**src/rtl/pipe_stage_skid_reg.sv**
```systemverilog
// pipe_stage_skid_reg
//   Pipeline boundary register with a valid/ready handshake and a 2-entry
//   skid buffer. Carries instr, PC, destination register, Tnew and NCH
//   packed data channels. Supports flush, bubble insertion on drain and an
//   optional Tnew ageing mode for entries that sit in the stage.
//
// Ports
//   clk, reset        clock, synchronous active-high reset
//   flush             drop every held entry (synchronous)
//   in_valid/in_ready upstream handshake; in_ready is registered (= !skid)
//   in_instr, in_pc, in_dst, in_tnew, in_data   upstream entry fields
//   out_valid/out_ready downstream handshake
//   out_instr, out_pc, out_dst, out_tnew, out_data  fields of the main reg
//
// Storage: main register M drives out_*; skid register S catches the entry
// accepted while M is stalled. S only ever fills behind a valid M, so
// ordering is strict FIFO and occupancy never exceeds 2.

module pipe_stage_skid_reg #(
   parameter int          DATA_W      = 32,
   parameter int          NCH         = 3,
   parameter int          TNEW_W      = 3,
   parameter logic [31:0] RESET_PC    = 32'h0000_3000,
   parameter int          AGE_ON_HOLD = 0
) (
   input  logic                  clk,
   input  logic                  reset,
   input  logic                  flush,
   input  logic                  in_valid,
   output logic                  in_ready,
   input  logic [31:0]           in_instr,
   input  logic [31:0]           in_pc,
   input  logic [4:0]            in_dst,
   input  logic [TNEW_W-1:0]     in_tnew,
   input  logic [NCH*DATA_W-1:0] in_data,
   output logic                  out_valid,
   input  logic                  out_ready,
   output logic [31:0]           out_instr,
   output logic [31:0]           out_pc,
   output logic [4:0]            out_dst,
   output logic [TNEW_W-1:0]     out_tnew,
   output logic [NCH*DATA_W-1:0] out_data
);

   localparam int              DW       = NCH * DATA_W;
   localparam logic [TNEW_W-1:0] TNEW_ONE = TNEW_W'(1);

   // saturating decrement: Tnew never wraps below zero
   function automatic logic [TNEW_W-1:0] sat_dec(input logic [TNEW_W-1:0] x);
      return (x == '0) ? '0 : (x - TNEW_ONE);
   endfunction

   logic              r_m_valid;
   logic [31:0]       r_m_instr;
   logic [31:0]       r_m_pc;
   logic [4:0]        r_m_dst;
   logic [TNEW_W-1:0] r_m_tnew;
   logic [DW-1:0]     r_m_data;

   logic              r_s_valid;
   logic [31:0]       r_s_instr;
   logic [31:0]       r_s_pc;
   logic [4:0]        r_s_dst;
   logic [TNEW_W-1:0] r_s_tnew;
   logic [DW-1:0]     r_s_data;

   logic              w_acc;
   logic              w_m_free;
   logic [TNEW_W-1:0] w_in_tnew;
   logic [TNEW_W-1:0] w_m_tnew_held;
   logic [TNEW_W-1:0] w_s_tnew_aged;

   // in_ready comes straight from the skid valid flop, so out_ready has no
   // combinational path to in_ready.
   assign in_ready  = ~r_s_valid;
   assign w_acc     = in_valid & ~r_s_valid;
   // M can take a new value when it is empty or its entry leaves this cycle
   assign w_m_free  = ~r_m_valid | out_ready;
   assign w_in_tnew = sat_dec(in_tnew);

   // With ageing on, a held entry and an S->M transfer both lose one cycle.
   assign w_m_tnew_held = (AGE_ON_HOLD != 0) ? sat_dec(r_m_tnew) : r_m_tnew;
   assign w_s_tnew_aged = (AGE_ON_HOLD != 0) ? sat_dec(r_s_tnew) : r_s_tnew;

   always_ff @(posedge clk) begin
      if (reset) begin
         r_m_valid <= 1'b0;
         r_m_instr <= '0;
         r_m_pc    <= RESET_PC;
         r_m_dst   <= '0;
         r_m_tnew  <= '0;
         r_m_data  <= '0;
         r_s_valid <= 1'b0;
         r_s_instr <= '0;
         r_s_pc    <= '0;
         r_s_dst   <= '0;
         r_s_tnew  <= '0;
         r_s_data  <= '0;
      end else if (flush) begin
         // data channels are left untouched on flush
         r_m_valid <= 1'b0;
         r_m_instr <= '0;
         r_m_pc    <= RESET_PC;
         r_m_dst   <= '0;
         r_m_tnew  <= '0;
         r_s_valid <= 1'b0;
      end else if (w_m_free) begin
         if (r_s_valid) begin
            r_m_valid <= 1'b1;
            r_m_instr <= r_s_instr;
            r_m_pc    <= r_s_pc;
            r_m_dst   <= r_s_dst;
            r_m_tnew  <= w_s_tnew_aged;
            r_m_data  <= r_s_data;
            r_s_valid <= 1'b0;
         end else if (w_acc) begin
            r_m_valid <= 1'b1;
            r_m_instr <= in_instr;
            r_m_pc    <= in_pc;
            r_m_dst   <= in_dst;
            r_m_tnew  <= w_in_tnew;
            r_m_data  <= in_data;
         end else begin
            // bubble: NOP fields cleared, pc and data keep their last value
            r_m_valid <= 1'b0;
            r_m_instr <= '0;
            r_m_dst   <= '0;
            r_m_tnew  <= '0;
         end
      end else begin
         r_m_tnew <= w_m_tnew_held;
         if (w_acc) begin
            r_s_valid <= 1'b1;
            r_s_instr <= in_instr;
            r_s_pc    <= in_pc;
            r_s_dst   <= in_dst;
            r_s_tnew  <= w_in_tnew;
            r_s_data  <= in_data;
         end else if (r_s_valid) begin
            r_s_tnew <= w_s_tnew_aged;
         end
      end
   end

   assign out_valid = r_m_valid;
   assign out_instr = r_m_instr;
   assign out_pc    = r_m_pc;
   assign out_dst   = r_m_dst;
   assign out_tnew  = r_m_tnew;
   assign out_data  = r_m_data;

endmodule

```
**config.mk**
```make
export PLATFORM = asap7
export DESIGN_NAME = pipe_stage_skid_reg
export DESIGN_NICKNAME = d
export VERILOG_FILES = /design/src/rtl/pipe_stage_skid_reg.sv
export SDC_FILE = /design/constraint.sdc
export NUM_CORES = 1
export LEC_CHECK = 0
export BUFFER_PORTS_ARGS = -buffer_cell BUFx2_ASAP7_75t_R
export CORE_AREA = 0.8 0.8 21.7 21.9
export CORNER = BC
export CTS_CLUSTER_DIAMETER = 50
export DETAILED_ROUTE_END_ITERATION = 8
export DIE_AREA = 0 0 22.5 22.7
export GPL_ROUTABILITY_DRIVEN = 0
export GPL_TIMING_DRIVEN = 0
export HOLD_SLACK_MARGIN = 2.0
export PLACE_DENSITY = 0.74
export SLEW_MARGIN = 20
export SYNTH_ARGS = -nofsm -noshare
export SYNTH_HDL_FRONTEND = slang
export SYNTH_SLANG_ARGS = --single-unit
```
**constraint.sdc**
```tcl
# times in ps, capacitances in fF
create_clock -name clk -period 554 [get_ports clk]
set_input_delay 83.1 -clock clk [delete_from_list [all_inputs] [get_ports clk]]
set_output_delay 83.1 -clock clk [all_outputs]
set_load 2 [all_outputs]
```
# After elaboration in Yosys (flattened, before gate mapping)
# Cells that the tools add are included.
classes:
  add_sub_neg: 1
  n_mux: 14
  bitwise_logic: 6
  n_reduce_logical: 7
op_table:
  columns: ["operator", "count"]
  rows:
  - ["$mux W96", 2]
  - ["$mux W32", 4]
  - ["$mux W3", 4]
  - ["$mux W5", 2]
  - ["$reduce_and A3 Y1", 2]
  - ["$not A1 Y1", 4]
  - ["$logic_not A3 Y1", 1]
  - ["$reduce_or A3 Y1", 1]
  - ["$sub A3 B1 Y3 const B", 1]
  - ["$mux W1", 2]
  - ["$reduce_and A2 Y1", 1]
  - ["$reduce_bool A2 Y1", 1]
  - ["$reduce_or A2 Y1", 1]
  - ["$and A1 B1 Y1", 1]
  - ["$or A1 B1 Y1", 1]
word_totals:
  ff_bits: 338
  inputBits: 173
  out_inout_bits: 170
  elab_cells: 40

# Depth between registers and ports, before layout
# Gate-level depths: netlist of the first run.
depth:
  word_depth: 4
  depth_mapped: 7
  mapped_depth_nobuf: 4

# Worst setup path before layout of the first run
# OpenSTA, ideal clock, no wires.
synth_timing:
  kind: "input port to flip-flop"
  from: "input port out_ready"
  to: "register r_s_data[4]"
  t_arrival_ps: 207.7
  path_slack_ps: 331.1
  path_stages: 7
  n_path_buf: 3
  path_cell_list: "OR2x6 -> OR3x1 -> BUFx3 -> BUFx4f -> BUFx3 -> NAND2x1 -> OA211x2"
synth_via:
  elab_chain_cells: 3
synth_lines:
  columns: ["element", "line", "rtl"]
  rows:
  - ["start, declared", "37", "input logic out_ready,"]
  - ["$or A1 B1 Y1", "78", "assign w_m_free = ~r_m_valid | out_ready;"]
  - ["$not A1 Y1 (no source line)", null, null]
  - ["$reduce_and A3 Y1 (no source line)", null, null]
  - ["end signal, assigned", "138", "r_s_data <= in_data;"]
  - ["end, declared", "65", "logic [DW-1:0] r_s_data;"]
# Every way passes these cells.
# A chain may end at the register's enable or synchronous reset.

# Final worst setup path of the first run
layout_timing:
  from: "register r_m_valid (netlist: out_valid)"
  to: "output port out_valid"
layout_lines:
  columns: ["element", "line", "rtl"]
  rows:
  - ["start, declared", "53", "logic r_m_valid;"]
  - ["start signal, assigned", "87", "r_m_valid <= 1'b0;"]
  - ["start signal, assigned", "101", "r_m_valid <= 1'b0;"]
  - ["start signal, assigned", "109", "r_m_valid <= 1'b1;"]
  - ["end, declared", "36", "output logic out_valid,"]
# No word-level cell between the ends.

==> flow_metrics.tcl, run 1 <==
set metrics [dict create \
    syn_area_sq_um 216 \
    dpl_worst_slack_ps 293 \
    diodes 0 \
    fin_cells 2210 \
    path_class "reg -> out" \
    relSlewSlack_pct 83.3 \
    yosys-top-cells-count "DFFHQNx1, OA211x2, NAND2x1" \
    ios 343 \
    route.detailed.drc 0 \
    postCtsSetupRepairBufs 0 \
    postRouteWirelength_mm 5.24 \
    drt-wirelength-per-cell_um 2.37 \
    clk_latency_ps 75 \
    synth_area_leaders "DFFHQNx1, OA211x2, NAND2x1, NOR2x1, OA21x2" \
    min_period_ps 227 \
    rsz0062_at_grt "no" \
    m4_length_um 647 \
    power_per_cell_area_nw_per_um2 7560 \
    ys.warnings.count 1 \
    fmax_mhz 4410 \
    min_path_cells 2 \
    path_max_fanout 3 \
    synth_seq_area_share_pct 45.7 \
    dpl.hpwl_mm 3.91 \
    initial_core_util_pct 49.2 \
    clock_skew_ps 3.89 \
    cp-end-kind "primary output" \
    dp_cells 2143 \
    leakagePower_nw 169 \
    reg2reg_from "r_s_valid" \
    netlist_instances 1645 \
    cp-start-kind "register" \
    die_area_sq_um 511 \
    syn-num-nets 1818 \
    tns_ps 0 \
    synth-main-ff-cell "DFFHQNx1" \
    vias_per_cell 7.36 \
    run_status "finished clean" \
    clock-root-buffer "BUFx4" \
    die_w_um 22.5 \
    dieHeight_um 22.7 \
    grt_max_degree 12 \
    finalHoldViolCount 0 \
    fin_ws_ps 327 \
    clockBufferDepth 3 \
    numCtsBuffers 41 \
    crit_path_start "out_valid" \
    ant_nets 0 \
    ctsResizeCount 0 \
    std_cell_rows 78 \
    netlist-cell-type-count 18 \
    synth-seq-cells 338 \
    cp.arrival_ps 144 \
    route.m3.wl_mm 2.31 \
    worst_pin_slew_ps 53.6 \
    slowest_stage "DFFHQNx1" \
    crit_path_cell_trace "INVx1 -> BUFx2" \
    reg2reg_slack_ps 344 \
    synthToLayoutAreaGrowth_pct 18.0 \
    worstSetupEndpoint "out_valid" \
    num_vias 16300 \
    coreArea_sq_um 439 \
    grt_pass1_vias 15000 \
    m2_length_mm 1.98 \
    cts_tree "done" \
    async_reset_ff_share_pct 0 \
    clk_pin_slew_worst_paths_ps 12 \
    maxSlewViolCount 0 \
    required_ps 471 \
    yosys.area.top_type_share_pct 45.7 \
    r2r-end "out_data[84]" \
    cp_slowest_stage_delay_ps 44 \
    drv_cap 0 \
    synth_most_common_cell "DFFHQNx1" \
    ctsHoldBuffers 0 \
    setup_violations 0 \
    rr_worst_depth 6 \
    grt_pass1_wl_mm 7.93 \
    syn_avg_cell_area_sq_um 0.131 \
    vdd_drop_max_mv 2.75 \
    clock-sinks 338 \
    track_usage_pct 12.1 \
    first_pass_iters 5 \
    cts_max_level 2 \
    period_share_pct 41.0 \
    yosys.area.top_type "DFFHQNx1" \
    gr-total-overflow 0 \
    layout.nets 2203 \
    port_buffers 342 \
    hold_path_class "in -> reg" \
    drive_gt1_share_pct 51.8 \
    drtIter0Drc 430 \
]
metal layers:
layer | vias up | share of wire (%) | global-route usage [%]
M7 | - | 0 | 0
M6 | 0 | 0 | 0
M5 | 2 | 5.6 | 4.30
M4 | 290 | 12 | 5.12
M3 | 1110 | 44 | 22.6
M2 | 8555 | 38 | 27.5
M1 | 6303 | - | -
power by group:
part	switching (mW)	total (mW)	leakage, nW	internal (mW)
logic	0.104	0.217	106	0.113
registers	0.0165	0.976	55.4	0.960
clock network	0.328	0.731	7.62	0.403
area by class of cell:
cell class,instances,area [sq um]
plain buffers,145,11.3
clock buffers,66,9.21
fillers,2299,184
clock inverters,1,0.0729
repair buffers,342,24.9
flip-flops and latches,338,98.6
well taps,156,4.55
multi-input cells,950,96.8
inverters,212,9.27
logic make-up after synthesis:
group	Yosys count	share of synthesized area (%)
AOI/OAI and AO/OA	508	26.9
buffers and inverters	357	9.52
DFF	338	45.7
and+or+nand+nor	442	18.0
layout by cell type, fill, tap and decap left out:
cell type / n
OR2x2: 68
NAND2x1: 230
OR4x1: 3
BUFx6f: 1
DFFHQNx1: 338
BUFx8: 38
BUFx3: 31
BUFx12: 1
OR2x6: 1
AO21x1: 32
INVx3: 1
OR3x1: 3
AND3x1: 2
NOR2x1: 131
BUFx4f: 9
AND2x2: 4
OA211x2: 336
BUFx4: 5
BUFx2: 468
OA21x2: 101
AO221x1: 39
INVx1: 212
registers in the layout, summed over array words and instances (netlist names):
register	cells
out_dst	5
r_s_valid	1
out_pc	32
out_tnew	3
out_data	96
r_s_pc	32
r_s_data	96
r_s_tnew	3
out_instr	32
r_s_dst	5
r_s_instr	32
out_valid	1
critical path: cells and delay by family, from the launching register on:
family	cells	cell delay, ps
DFF	1	44
buffers and inverters	2	26
metrics by stage:
stage | util (%) | total power [mW] | hold slack (ps) | area, sq um
final | 58.0 | 1.92 | 29.0 | 255
after global routing | 58.0 | 1.97 | 22.5 | 255
after floorplan | - | 1.14 | 41.6 | 216
after detailed placement | 55.9 | 1.22 | 43.4 | 245
after CTS | 58.0 | 1.93 | 25.2 | 255
after global placement | 55.9 | 1.22 | 42.5 | 245
worst min-delay path by stage:
stage	slack, ps	from	to
after CTS	25	in_data[92]	r_s_data[92]
final	29	in_data[34]	r_s_data[34]
after global placement	43	r_s_tnew[0]	r_s_tnew[0]
after detailed placement	43	r_s_tnew[0]	r_s_tnew[0]
after floorplan	42	r_s_tnew[0]	r_s_tnew[0]
after global routing	22	in_data[92]	r_s_data[92]
Power figures use the tool's default switching activity.
==> inputs of run 2 (changes only) <==
==> constraint.sdc (replaced) <==
# times in ps, capacitances in fF
create_clock -name clk -period 230 [get_ports clk]
set_input_delay 34.5 -clock clk [delete_from_list [all_inputs] [get_ports clk]]
set_output_delay 34.5 -clock clk [all_outputs]
set_load 2 [all_outputs]
==> run 2 against run 1 <==
- setup slack got worse by 320 ps
- core utilization rose by 7.2 points
- combinational power rose to 3.1 times the previous value
==> flow_metrics.tcl, run 2 (same netlist as run 1, synthesis figures left out) <==
set metrics [dict create \
    run_status "finished clean" \
    min_to "r_s_data[84]" \
    clk_pin_slew_worst_paths_ps 12 \
    setup_violations 0 \
    dpl_cell_area_sq_um 245 \
    crit_path_cell_trace "OR2x6 -> OR3x1 -> BUFx3 -> BUFx2 -> BUFx2 -> OA211x2 -> BUFx2" \
    cts_tree "done" \
    ctsResizeCount 0 \
    cts_max_level 2 \
    cp-end-kind "register" \
    gr-total-overflow 0 \
    first_pass_iters 4 \
    coreArea_sq_um 439 \
    vdd_drop_max_mv 6.92 \
    dpl.hpwl_mm 3.91 \
    slowest_stage "DFFHQNx1" \
    clock-sinks 338 \
    min_period_ps 220 \
    worst_pin_slew_ps 54.0 \
    crit_top_cell "BUFx2" \
    cp.arrival_ps 289 \
    die_area_sq_um 511 \
    reg2reg_slack_ps 10 \
    rsz0062_at_grt "no" \
    clockBufferDepth 3 \
    hp-start "in_data[84]" \
    cp-start-kind "register" \
    hold_ws_ps 6.52 \
    track_usage_pct 12.9 \
    port_buffers 342 \
    path_class "reg -> reg" \
    required_ps 299 \
    maxSlewViolCount 0 \
    route.m3.wl_mm 2.66 \
    path_max_fanout 10 \
    std_cell_rows 78 \
    clk_latency_ps 75 \
    finalHoldViolCount 0 \
    postCtsSetupRepairBufs 0 \
    grt_max_degree 12 \
    reg2reg_from "out_valid" \
    clock_skew_ps 4.08 \
    min_path_cells 4 \
    relSlewSlack_pct 83.1 \
    ctsHoldBuffers 381 \
    postRouteWirelength_mm 5.67 \
    crit_buf_inv 4 \
    hold_path_class "in -> reg" \
    cp_slowest_stage_delay_ps 44 \
    grt_pass1_wl_mm 8.64 \
    critPathTopFamily "buffers and inverters" \
    diodes 0 \
    ant_nets 0 \
    drv_cap 0 \
    rr_worst_depth 7 \
    finalInstanceArea_sq_um 286 \
    fmax_mhz 4540 \
    layout.nets 2637 \
    m4_length_um 712 \
    clock-root-buffer "BUFx4" \
    drive_gt1_share_pct 60.2 \
    tns_ps 0 \
    ios 343 \
    num_vias 18500 \
    period_share_pct 95.8 \
    m2_length_mm 2.05 \
    route.detailed.drc 0 \
    power_per_cell_area_nw_per_um2 16700 \
    dieHeight_um 22.7 \
    numCtsBuffers 41 \
    r2r-end "r_s_data[36]" \
    leakagePower_nw 190 \
    layout_common_cells "BUFx2, DFFHQNx1, OA211x2, NAND2x1, INVx1" \
    initial_core_util_pct 49.2 \
    die_w_um 22.5 \
    synthToLayoutAreaGrowth_pct 32.6 \
    drtIter0Drc 418 \
    vias_per_cell 7.01 \
    final_common_cell "BUFx2" \
    drt-wirelength-per-cell_um 2.14 \
    grt_pass1_vias 17200 \
]
[run 2: cell count changes in the layout (fill, tap and decap cells not counted)]
| cell | delta |
|---|---|
| BUFx2 | +434 |
[run 2: layer usage]
metal | track usage (%) | vias to the layer above
M1 | - | 7171
M2 | 29.3 | 9630
M3 | 25.5 | 1426
M4 | 4.59 | 296
M5 | 3.71 | 4
M6 | 0 | 0
M7 | 0 | -
[run 2: final cells by class]
class	instances	area [sq um]
inverter	212	9.27
timing repair buffer	776	56.6
buffer	145	11.3
sequential	338	98.6
fill	2150	153
multi-input combinational	950	96.8
tap	156	4.55
clock buffer	66	9.21
clock inverter	1	0.0729
[run 2: worst reg2reg max path, stage delays in order (launching register included)]
cell      delay, ps
DFFHQNx1         44
OR2x6            26
OR3x1            21
BUFx3            18
BUFx2            29
BUFx2            34
OA211x2          29
BUFx2            14
[run 2: power by group]
part           switching, mW  internal [mW]
combinational          0.293          0.377
clock                  0.794          0.972
sequential            0.0400           2.31
total                   1.13           3.66
[run 2: worst max path at each step]
stage,from,to,slack [ps],cells after the start
floorplan,out_valid,r_s_data[4],43,7
global placement,r_s_valid,out_data[85],18,6
detailed placement,r_s_valid,out_data[85],17,6
CTS,out_valid,r_s_data[90],10,7
global route,out_valid,r_s_data[34],3,7
finish,out_valid,r_s_data[36],10,7
[run 2: stage by stage]
stage	power (mW)	setup WS (ps)	util [%]	instances
floorplan	2.75	43.3	-	1645
global placement	2.94	17.9	55.9	2143
detailed placement	2.94	17.3	55.9	2143
CTS	4.77	10.4	64.3	2591
global route	4.90	3.43	65.2	2644
finish	4.79	9.71	65.2	2644
==> inputs of run 3 (changes only) <==
--- a/config.mk
+++ b/config.mk
@@ -8,6 +8,7 @@
 export BUFFER_PORTS_ARGS = -buffer_cell BUFx2_ASAP7_75t_R
 export CORE_AREA = 0.8 0.8 21.7 21.9
 export CORNER = BC
+export CTS_BUF_LIST = BUFx4_ASAP7_75t_R
 export CTS_CLUSTER_DIAMETER = 50
 export DETAILED_ROUTE_END_ITERATION = 8
 export DIE_AREA = 0 0 22.5 22.7
@@ -15,6 +16,7 @@
 export GPL_TIMING_DRIVEN = 0
 export HOLD_SLACK_MARGIN = 2.0
 export PLACE_DENSITY = 0.74
+export RECOVER_POWER = 50
 export SLEW_MARGIN = 20
 export SYNTH_ARGS = -nofsm -noshare
 export SYNTH_HDL_FRONTEND = slang
==> run 3 against run 2 <==
- clock power decreased by 9.6%
- first-iteration DRC count decreased by 2.6%
- critical path type unchanged
- clock skew increased by 0.53 ps
- design area increased by 2.2%
- die area unchanged
- sequential power about the same
- sequential share of layout area decreased by 0.73 points
- via count increased by 4.2%
- non-clock buffer count increased by 99
- count of clock-buffer cells in the layout increased by 13
- combinational power increased by 3.7%
==> flow_metrics.tcl, run 3 (same netlist as run 1, synthesis figures left out) <==
set metrics [dict create \
    run_status "finished clean" \
    first_pass_iters 4 \
    min_period_ps 221 \
    grt_pass1_vias 17700 \
    die_w_um 22.5 \
    setup_violations 0 \
    fin_ws_ps 8.91 \
    grt_max_degree 15 \
    hold_path_class "in -> reg" \
    cp.arrival_ps 291 \
    clock_skew_ps 4.61 \
    crit_buf_inv 4 \
    dp_cells 2143 \
    grt_pass1_wl_mm 8.80 \
    dpl_cell_area_sq_um 245 \
    reg2reg_slack_ps 9 \
    power_per_cell_area_nw_per_um2 15900 \
    port_buffers 342 \
    finalPower_mw 4.64 \
    postRouteWirelength_mm 5.84 \
    clockBufferDepth 3 \
    num_vias 19300 \
    leakagePower_nw 194 \
    route.detailed.drc 0 \
    reg2reg_from "out_valid" \
    cp-end-kind "register" \
    vias_per_cell 6.99 \
    path_max_fanout 10 \
    layout.nets 2752 \
    min_path_cells 4 \
    fin_cells 2759 \
    drive_gt1_share_pct 62.0 \
    critPathTopFamily "buffers and inverters" \
    hp-start "in_data[88]" \
    ctsResizeCount 0 \
    cp_slowest_stage_delay_ps 44 \
    relSlewSlack_pct 83.1 \
    fmax_mhz 4520 \
    r2r-end "r_s_data[42]" \
    crit_top_cell "BUFx2" \
    die_area_sq_um 511 \
    slowest_stage "DFFHQNx1" \
    period_share_pct 96.1 \
    required_ps 300 \
    postCtsSetupRepairBufs 0 \
    gr-total-overflow 0 \
    worst_pin_slew_ps 54.2 \
    final_common_cell "BUFx2" \
    initial_core_util_pct 49.2 \
    ios 343 \
    std_cell_rows 78 \
    clk_latency_ps 75 \
    crit_path_cell_trace "OR2x6 -> OR3x1 -> BUFx3 -> BUFx2 -> BUFx2 -> OA211x2 -> BUFx2" \
    finalHoldViolCount 0 \
    cts_tree "done" \
    tns_ps 0 \
    clk_pin_slew_worst_paths_ps 13 \
    ant_nets 0 \
    fill_cells 2132 \
    min_to "out_data[88]" \
    synthToLayoutAreaGrowth_pct 35.5 \
    track_usage_pct 13.1 \
    maxSlewViolCount 0 \
    diodes 0 \
    dieHeight_um 22.7 \
    clock-root-buffer "BUFx4" \
    drtIter0Drc 407 \
    drt-wirelength-per-cell_um 2.12 \
    finalInstanceArea_sq_um 293 \
    rsz0062_at_grt "no" \
    path_class "reg -> reg" \
    cts_max_level 2 \
    vdd_drop_max_mv 6.39 \
    dpl_worst_slack_ps 17.3 \
    cp-start-kind "register" \
    clock-sinks 338 \
    dpl.hpwl_mm 3.91 \
    layout_common_cells "BUFx2, DFFHQNx1, OA211x2, NAND2x1, INVx1" \
    coreArea_sq_um 439 \
    numCtsBuffers 57 \
    drv_cap 0 \
    rr_worst_depth 7 \
]
==> run 3: cell count changes in the layout (fill, tap and decap cells not counted), sizes merged <==
cell and delta:
BUF +112, INV +3
==> run 3: worst reg2reg max path: stages (launching register included) <==
cell	delay, ps
DFFHQNx1	44
OR2x6	26
OR3x1	21
BUFx3	18
BUFx2	30
BUFx2	35
OA211x2	28
BUFx2	14
==> run 3: through the flow <==
step                      util, %  hold WS (ps)
after global placement       55.9          42.5
after global routing         66.6          1.96
after CTS                    65.0          2.15
after floorplan                 -          38.9
after detailed placement     55.9          43.4
final                        66.6          8.31
==> run 3: area by class of cell <==
cell class	count	area [sq um]	share of cell area, %
plain buffers	145	11.3	3.85
clock buffers	79	8.06	2.76
clock inverters	4	0.233	0.0798
inverters	212	9.27	3.17
multi-input cells	950	96.8	33.1
flip-flops and latches	338	98.6	33.7
well taps	156	4.55	1.56
repair buffers	875	63.8	21.8
==> run 3: worst max path at each step <==
stage,startpoint,end,cells after the start,slack (ps)
2_1_floorplan,out_valid,r_s_data[4],7,43
3_3_place_gp,r_s_valid,out_data[85],6,18
3_5_place_dp,r_s_valid,out_data[85],6,17
4_1_cts,out_valid,r_s_data[87],7,9
5_1_grt,out_valid,r_s_data[42],7,2
6_report,out_valid,r_s_data[42],7,9
==> run 3: metal layers <==
metal | global-route usage (%) | wire [um] | vias up
M6 | 0 | 1 | 0
M4 | 4.62 | 754 | 326
M2 | 29.4 | 2060 | 10000
M1 | - | - | 7401
M7 | 0 | 0 | -
M3 | 26.2 | 2770 | 1562
M5 | 4.11 | 252 | 4
==> run 3: repair_timing <==
action,in CTS,in global routing
hold endpoints to repair,305,106
hold buffers,434,99
endpoints found under the setup margin,0,0
==> run 3: power by group <==
part,internal (mW),switching (mW),total [mW],leakage (nW)
logic,0.394,0.301,0.695,132
clock network,0.814,0.783,1.60,6.14
registers,2.31,0.0403,2.35,55.4
